<file path="src/rtl/dplca_pkg.sv">
// Shared DPLCA definitions: claim encodings, table geometry and control-FSM states.
// Used by the TO claim table controller and the node-ID state machine.
package dplca_pkg;

   localparam int unsigned TABLE_DEPTH    = 256;
   localparam int unsigned IDX_W          = 8;
   localparam int unsigned CLAIM_W        = 2;
   localparam int unsigned TABLE_W        = TABLE_DEPTH * CLAIM_W;
   localparam int unsigned AGE_CYCLES_DEF = 16;

   typedef enum logic [CLAIM_W-1:0] {
      FREE       = 2'b00,
      SOFT_CLAIM = 2'b01,
      HARD_CLAIM = 2'b10
   } claim_t;

   typedef enum logic [1:0] {
      IDLE  = 2'b00,
      SWEEP = 2'b01,
      DONE  = 2'b10
   } state_t;

   // One aging step for an entry with no use in the closing window; reserved decays to FREE
   function automatic logic [CLAIM_W-1:0] age_claim(input logic [CLAIM_W-1:0] c);
      return (c == HARD_CLAIM) ? SOFT_CLAIM : FREE;
   endfunction

endpackage

</file>
<file path="src/rtl/dplca_age_counter.sv">
// Modulo-AGE_CYCLES PLCA cycle counter; boundary_c flags the cycle_end that closes a window.
module dplca_age_counter
   import dplca_pkg::*;
#(
   parameter int unsigned AGE_CYCLES = AGE_CYCLES_DEF
) (
   input  logic clk,
   input  logic rst,
   input  logic clr,
   input  logic inc,
   output logic boundary_c
);

   localparam int unsigned     CNT_W    = $clog2(AGE_CYCLES);
   localparam logic [CNT_W-1:0] CNT_LAST = CNT_W'(AGE_CYCLES - 1);

   logic [CNT_W-1:0] age_cnt;

   assign boundary_c = inc && (age_cnt == CNT_LAST);

   always_ff @(posedge clk or posedge rst) begin
      if (rst) begin
         age_cnt <= '0;
      end else if (clr || boundary_c) begin
         age_cnt <= '0;
      end else if (inc) begin
         age_cnt <= age_cnt + CNT_W'(1);
      end
   end

endmodule

</file>
<file path="src/rtl/dplca_txop_table_ctrl.sv">
// DPLCA transmit-opportunity claim table: records TO use, ages claims once per window
// with a one-entry-per-clock sweep, and signals when the table is consistent.
module dplca_txop_table_ctrl
   import dplca_pkg::*;
#(
   parameter int unsigned AGE_CYCLES = AGE_CYCLES_DEF
) (
   input  logic               clk,
   input  logic               plca_reset,
   input  logic               dplca_aging,
   input  logic [IDX_W-1:0]   plca_node_count,
   input  logic               to_end,
   input  logic [IDX_W-1:0]   to_id,
   input  logic               to_used,
   input  logic               cycle_end,
   output logic [TABLE_W-1:0] txop_claim_table_unpacked,
   output logic               dplca_txop_table_upd,
   output logic               dplca_new_age,
   output logic               sweep_busy
);

   state_t                                 state;
   logic [IDX_W-1:0]                       sweep_idx;
   logic [TABLE_DEPTH-1:0][CLAIM_W-1:0]    claim_q;
   logic [TABLE_DEPTH-1:0]                 seen_q;
   logic                                   record_c;
   logic                                   boundary_c;

   assign record_c                  = to_end && to_used && (to_id < plca_node_count);
   assign txop_claim_table_unpacked = claim_q;

   dplca_age_counter #(
      .AGE_CYCLES (AGE_CYCLES)
   ) u_age_counter (
      .clk        (clk),
      .rst        (plca_reset),
      .clr        (!dplca_aging),
      .inc        (cycle_end && dplca_aging),
      .boundary_c (boundary_c)
   );

   // Table, seen bits and control FSM; recording is applied last so it wins over the sweep
   always_ff @(posedge clk or posedge plca_reset) begin
      if (plca_reset) begin
         state                <= IDLE;
         sweep_idx            <= '0;
         claim_q              <= '0;
         seen_q               <= '0;
         dplca_txop_table_upd <= 1'b0;
         dplca_new_age        <= 1'b0;
         sweep_busy           <= 1'b0;
      end else if (!dplca_aging) begin
         state                <= IDLE;
         sweep_idx            <= '0;
         claim_q              <= '0;
         seen_q               <= '0;
         dplca_txop_table_upd <= 1'b0;
         dplca_new_age        <= 1'b0;
         sweep_busy           <= 1'b0;
      end else begin
         dplca_txop_table_upd <= 1'b0;
         if (to_end) begin
            dplca_new_age <= 1'b0;
         end

         case (state)
            IDLE: begin
               if (boundary_c) begin
                  state      <= SWEEP;
                  sweep_idx  <= '0;
                  sweep_busy <= 1'b1;
               end else if (cycle_end) begin
                  dplca_txop_table_upd <= 1'b1;
               end
            end

            // Non-boundary cycle_end pulses in here are absorbed by the DONE pulse
            SWEEP: begin
               if (seen_q[sweep_idx]) begin
                  claim_q[sweep_idx] <= HARD_CLAIM;
                  seen_q[sweep_idx]  <= 1'b0;
               end else begin
                  claim_q[sweep_idx] <= age_claim(claim_q[sweep_idx]);
               end
               sweep_idx <= sweep_idx + IDX_W'(1);
               if (sweep_idx == IDX_W'(TABLE_DEPTH - 1)) begin
                  state      <= DONE;
                  sweep_busy <= 1'b0;
               end
            end

            DONE: begin
               dplca_txop_table_upd <= 1'b1;
               dplca_new_age        <= 1'b1;
               if (boundary_c) begin
                  state      <= SWEEP;
                  sweep_idx  <= '0;
                  sweep_busy <= 1'b1;
               end else begin
                  state <= IDLE;
               end
            end

            default: begin
               state      <= IDLE;
               sweep_busy <= 1'b0;
            end
         endcase

         if (record_c) begin
            claim_q[to_id] <= HARD_CLAIM;
            seen_q[to_id]  <= 1'b1;
         end
      end
   end

endmodule

</file>
<file path="config.mk">
export PLATFORM = ihp-sg13g2
export DESIGN_NAME = dplca_txop_table_ctrl
export DESIGN_NICKNAME = d
export VERILOG_FILES = /design/src/rtl/dplca_pkg.sv /design/src/rtl/dplca_age_counter.sv /design/src/rtl/dplca_txop_table_ctrl.sv
export SDC_FILE = /design/constraint.sdc
export NUM_CORES = 2
export LEC_CHECK = 0
export ABC_AREA = 1
export ABC_CLOCK_PERIOD_IN_PS = 16050
export BUFFER_PORTS_ARGS = -buffer_cell sg13g2_buf_2
export CORE_UTILIZATION = 54
export CTS_CLUSTER_DIAMETER = 30
export DETAILED_ROUTE_END_ITERATION = 8
export PLACE_DENSITY_LB_ADDON = 0.25
export SLEW_MARGIN = 20
export SYNTH_ARGS = -nofsm -noshare
export SYNTH_HDL_FRONTEND = slang
export SYNTH_SLANG_ARGS = --single-unit
</file>
<file path="constraint.sdc">
create_clock -name clk -period 16.05 [get_ports clk]
set_input_delay 2.4075 -clock clk [delete_from_list [all_inputs] [get_ports clk]]
set_output_delay 2.4075 -clock clk [all_outputs]
set_load 0.02 [all_outputs]
</file>
======== Word-level counts from Yosys, hierarchy flattened ========
Cells that the tools add are included.
storage, ports and cells
  flip-flop bits (word level) ............. 785
  bits of input ports ..................... 22
  output and inout bits ................... 515
operators by class
  add/subtract/negate cells ............... 2
  magnitude comparators ................... 5
  equality and inequality tests ........... 10
  muxes and demuxes ....................... 45
  bitwise logic cells ..................... 9
  reductions and logical operators ........ 14
operator list
  operator                                                                              number
  512-bit two-way mux                                                                   5
  256-bit two-way mux                                                                   5
  256-bit AND                                                                           3
  256-bit inverter                                                                      3
  256-bit bitwise OR                                                                    3
  512-bit bitwise mux                                                                   1
  2-bit demux with 8-bit select                                                         2
  8-bit by 9-bit < comparator with 1-bit output (second input constant)                 2
  2-bit binary-select mux with 8-bit select                                             1
  1-bit demux with 8-bit select                                                         2
  8-bit by 1-bit greater-or-equal comparator with 1-bit output (second input constant)  2
  8-bit two-way mux                                                                     2
  8-bit case mux with 2 select lines                                                    1
  1-bit two-way mux                                                                     14
  2-bit two-way mux                                                                     6
  3-bit by 2-bit != test with 1-bit output (second input constant)                      3
  8-bit by 1-bit adder with 8-bit output (second input constant)                        1
  1-bit binary-select mux with 8-bit select                                             1
  8-bit == test (second input constant)                                                 1
  8-bit < comparator                                                                    1
  4-bit two-way mux                                                                     2
  1-bit logical AND                                                                     6
  2-bit case mux with 3 select lines                                                    1
  2-bit AND reduction                                                                   3
  12 further kinds                                                                      14

======== Depth between registers and ports, before layout ========
  depth after elaboration ................. 12
  depth in mapped cells ................... 25

======== Modules after synthesis ========
From an unflattened synthesis, not the netlist that was laid out.
second synthesis, totals
  cells, all modules ...................... 6,346
  area total of the unflattened synthesis .. 87,109.8 um^2
modules (own cells, without submodules)
  module                 times used  cells each  area an instance (um^2)
  dplca_txop_table_ctrl  1           6,322       86,732.4
  dplca_age_counter      1           24          377.4

======== Worst setup path before layout ========
OpenSTA, ideal clock, no wires.
  path kind ............................... input to register
  from .................................... input port to_id[1]
  to ...................................... register claim_q, in the netlist txop_claim_table_unpacked[335]
  library setup time ...................... 0.126 ns
  data arrival time ....................... 3.551 ns
  data required time ...................... 15.924 ns
  slack ................................... 12.373 ns
  cell stages on the path ................. 17
  cell sequence ........................... buf_2 inv_1 o21ai_1 o21ai_1 nand2_1 nand2_1 nand2_1 a21oi_2 nand3_1 buf_2 nor2_1 buf_4 inv_1 buf_4 nor2_1 a21oi_1 a21oi_1
between the ends
  word-level cells in the longest chain between the ends .. 7
ends and longest elaborated chain
  what                                                                                                                                                        RTL line                      source
  from (decl)                                                                                                                                                 dplca_txop_table_ctrl.sv:13   input logic [IDX_W-1:0] to_id,
  8-bit by 9-bit < comparator with 1-bit output (not written as such) / 8-bit by 1-bit greater-or-equal comparator with 1-bit output (equally long branches)  dplca_txop_table_ctrl.sv:111  claim_q[to_id] <= HARD_CLAIM;
  1-bit logical AND (not written as such)                                                                                                                     dplca_txop_table_ctrl.sv:111
  2-bit two-way mux (not written as such)                                                                                                                     dplca_txop_table_ctrl.sv:111
  2-bit demux with 8-bit select                                                                                                                               dplca_txop_table_ctrl.sv:111
  256-bit bitwise OR (no line)                                                                                                                                -
  512-bit two-way mux *                                                                                                                                       dplca_txop_table_ctrl.sv:110  if (record_c) begin
  512-bit two-way mux *                                                                                                                                       dplca_txop_table_ctrl.sv:52   end else if (!dplca_aging) begin
  to (signal, indexed assignment)                                                                                                                             dplca_txop_table_ctrl.sv:83   claim_q[sweep_idx] <= age_claim(claim_q[sweep_idx]);
  to (decl)                                                                                                                                                   dplca_txop_table_ctrl.sv:24   logic [TABLE_DEPTH-1:0][CLAIM_W-1:0] claim_q;
Mark *: on every way between the ends. The rest lies on a longest branch, timed or not.
A chain may end at the register's enable or synchronous reset.

======== Final worst setup path ========
  from .................................... register sweep_idx[1]
  to ...................................... register claim_q, in the netlist txop_claim_table_unpacked[146]
between the ends
  word-level cells in the longest chain between the ends .. 12
ends and longest elaborated chain
  what                                                                         RTL line                      source
  from (decl)                                                                  dplca_txop_table_ctrl.sv:23   logic [IDX_W-1:0] sweep_idx;
  from (signal assigned)                                                       dplca_txop_table_ctrl.sv:85   sweep_idx <= sweep_idx + IDX_W'(1);
  parallel branches: the longest is 6 deep, another holds 512-bit bitwise mux  -
  512-bit two-way mux *                                                        dplca_txop_table_ctrl.sv:79   if (seen_q[sweep_idx]) begin
  512-bit two-way mux *                                                        dplca_txop_table_ctrl.sv:66   case (state)
  512-bit two-way mux *                                                        dplca_txop_table_ctrl.sv:52
  256-bit AND (no line)                                                        -
  512-bit two-way mux *                                                        dplca_txop_table_ctrl.sv:110
  512-bit two-way mux *                                                        dplca_txop_table_ctrl.sv:52
Every way passes the cells marked *. The select of a mux whose other input is x is not followed.

==> flow_metrics.py <==
metrics = {
    "outcome": {
        "outcome": "finished, violations left",
        "violations": "max-fanout violations",
    },
    "cts": {
        "h-tree-depth": 5,
        "cts.sinks": 785,
        "cts.repair.resized": 0,
        "postCtsSetupRepairBufs": 0,
        "clock_latency_ns": 0.43,
        "cts_root_buf": "buf_16",
        "max-clock-path-buffers": 4,
        "path_clk_slew_ns": 0.02,
        "numCtsBuffers": 273,
        "cts_tree": "done",
        "cts_hold_buf": 0,
    },
    "finish": {
        "drive_gt1_share_pct": 15.4,
        "areaGrowthSynthToFinish_pct": 22.1,
        "fin_nets": 6884,
        "final_area_mm2": 0.100,
        "diodes": 0,
    },
    "power": {
        "pwr_density_cell_mw_per_mm2": 65.2,
        "power.leakage_nw": 3860,
        "ir_drop_mv": 4.23,
    },
    "timing": {
        "setup_viol": 0,
        "min_period_over_period_pct": 30.4,
        "max_freq_mhz": 205,
        "worst_pin_slew_ns": 1.02,
        "tns_ns": 0,
        "hold_viol": 0,
        "layout_setup_ws_ns": 11.16,
        "period_minus_slack_ns": 4.89,
        "clock_skew_ns": 0.0177,
        "rsz0062_at_grt": "false",
        "maxSlewViolCount": 0,
        "slew_headroom_pct": 59.4,
        "drv_fanout": 1,
    },
    "critical_path": {
        "crit_required_ns": 16.33,
        "critPathKind": "reg2reg",
        "cp-start-kind": "flip-flop",
        "worstPathArrival_ns": 5.17,
        "r2r_slack_ns": 11.16,
        "critPathCaptureType": "flip-flop",
        "path_max_fanout": 8,
    },
    "floorplan": {
        "core_area_mm2": 0.150,
        "die_y_um": 425,
        "die_area_mm2": 0.180,
        "die_w_um": 425,
        "pin_count": 537,
        "rows": 102,
        "n_tap_cell": 0,
        "initial_core_util_pct": 54.6,
    },
    "place": {
        "dp_slack_ns": 11.22,
        "dp_hpwl_mm": 219,
        "dpl_cell_area_mm2": 0.0855,
        "gp_congestion": 0.602,
        "numPortBuffers": 536,
    },
    "grt": {
        "first_global_vias": 45726,
        "grt_max_degree": 17,
        "gr-total-overflow": 0,
        "grt_first_pass_wirelength_mm": 397,
        "track_usage_pct": 19.8,
        "antenna_found_initial": 0,
    },
    "logic_synthesis": {
        "synth_top_area_share_pct": 46.9,
        "synth_area_leaders": "dfrbpq_1 (47%), nand2_1 (13%), a21oi_1 (9.9%)",
        "synth_area_mm2": 0.0820,
        "seq_area_frac_synth_pct": 46.9,
        "synth_most_common_cell": "nand2_1",
        "synth.net_count": 5846,
        "synthCells": 5824,
        "synth_largest_area_cell": "dfrbpq_1",
        "synth_seq_cells": 785,
        "synth_warnings": 1,
        "avgSynthCellArea_um2": 14.1,
        "synth_common_cells": "nand2_1 (1,454), a21oi_1 (892), dfrbpq_1 (785), nor2_1 (760), inv_1 (410)",
        "yosys.cell_types.count": 29,
        "ys.flop_type": "dfrbpq_1",
    },
    "detailed_routing": {
        "first_pass_iters": 6,
        "routedWlPerCell_um": 40.6,
        "drt_iter0_markers": 5462,
        "via_per_inst": 7.02,
        "ant_nets": 0,
        "drc": 0,
        "wirelength_mm": 286,
        "vias": 49389,
    },
    "run": {
        "drv_cap": 0,
    },
    "hold_path": {
        "hp-class": "reg2reg",
    },
}
## state kept, by name (all words and copies together) (netlist names)
name and count:
txop_claim_table_unpacked 512, seen_q 256, sweep_idx 8, u_age_counter.age_cnt 4, state 2, dplca_new_age 1, dplca_txop_table_upd 1, sweep_busy 1
## report_power, final
part,internal [mW],switching (mW),total [mW]
sequential,2.66,0.00157,2.66
combinational,0.0218,0.108,0.130
clock,2.75,0.988,3.74
## path summary, 6_finish.rpt
kind,start,endpoint,cells after the start
worst max-delay path,sweep_idx[1],txop_claim_table_unpacked[146],26
worst min-delay path,seen_q[255],seen_q[255],1
worst max register to register,sweep_idx[1],txop_claim_table_unpacked[146],26
worst min register to register,seen_q[255],seen_q[255],1
max in group asynchronous,plca_reset,txop_claim_table_unpacked[401],10
min in group asynchronous,plca_reset,txop_claim_table_unpacked[236],2
## critical path, stage by stage (launching register included)
cell	delay, ns
dfrbpq_1	0.18
buf_1	0.30
inv_8	0.06
nor2_2	0.30
buf_1	0.32
buf_1	0.28
buf_1	0.23
buf_1	0.23
nand2_1	0.08
nand2_1	0.05
nor2_1	0.04
nor2_1	0.06
nor2_1	0.05
a21oi_1	0.21
nor2_1	0.11
nand2_1	0.08
nand2_1	0.07
nand2_1	0.09
nor2_1	0.07
nor2_2	0.25
nand2_2	0.24
buf_1	0.30
buf_1	0.25
buf_1	0.28
buf_1	0.25
buf_1	0.22
a21oi_1	0.12
## kinds of logic (layout without fill, tap and decap cells)
logic type      Yosys count  in the layout  synth area share [%]
simple gates           2729           2729                  25.4
buf+inv                 877           2093                  10.6
compound gates         1433           1433                  17.1
flops                   785            785                  46.9
## cell type report
type,count,area (um^2)
Clock buffer,322,13600
Clock inverter,131,938
Fill cell,7218,50000
Inverter,457,2650
Multi-Input combinational cell,4162,34800
Sequential cell,785,38500
Timing Repair Buffer,1183,9560
## routing by layer
layer / vias up / track usage [%] / wire, um
Metal1: 21954 / - / -
Metal2: 23273 / 43.6 / 116000
Metal3: 3911 / 32.9 / 131000
Metal4: 251 / 3.40 / 35900
Metal5: - / 0.355 / 3250
## cell usage in the layout, fill, tap and decap left out
cell type and instances:
nor3_1 2, or2_1 1, inv_1 471, nor2_2 29
nand2_2 4, a21oi_2 71, a221oi_1 1, buf_2 536
nand2b_1 216, a22oi_1 339, and2_1 1, nand3_1 254
inv_16 1, inv_2 79, o21ai_1 127, and3_1 2
dfrbpq_1 785, buf_8 44, a21oi_1 892, buf_16 278
buf_1 647, nor2b_2 2, nand2_1 1454, nor2b_1 4
nor2_1 760, inv_8 2, a21o_1 3, inv_4 35
## metrics by stage
step                      power (mW)  hold slack [ns]  cells  util (%)
final                           6.53            0.293   7040      66.7
after global routing            6.60            0.298   7040      66.7
after CTS                       6.49            0.289   7040      66.7
after detailed placement        2.80            0.283   6587      57.0
after global placement          2.80            0.282   6587      57.0
after floorplan                 2.86            0.266   5824         -
(Power assumes the default switching activity.)
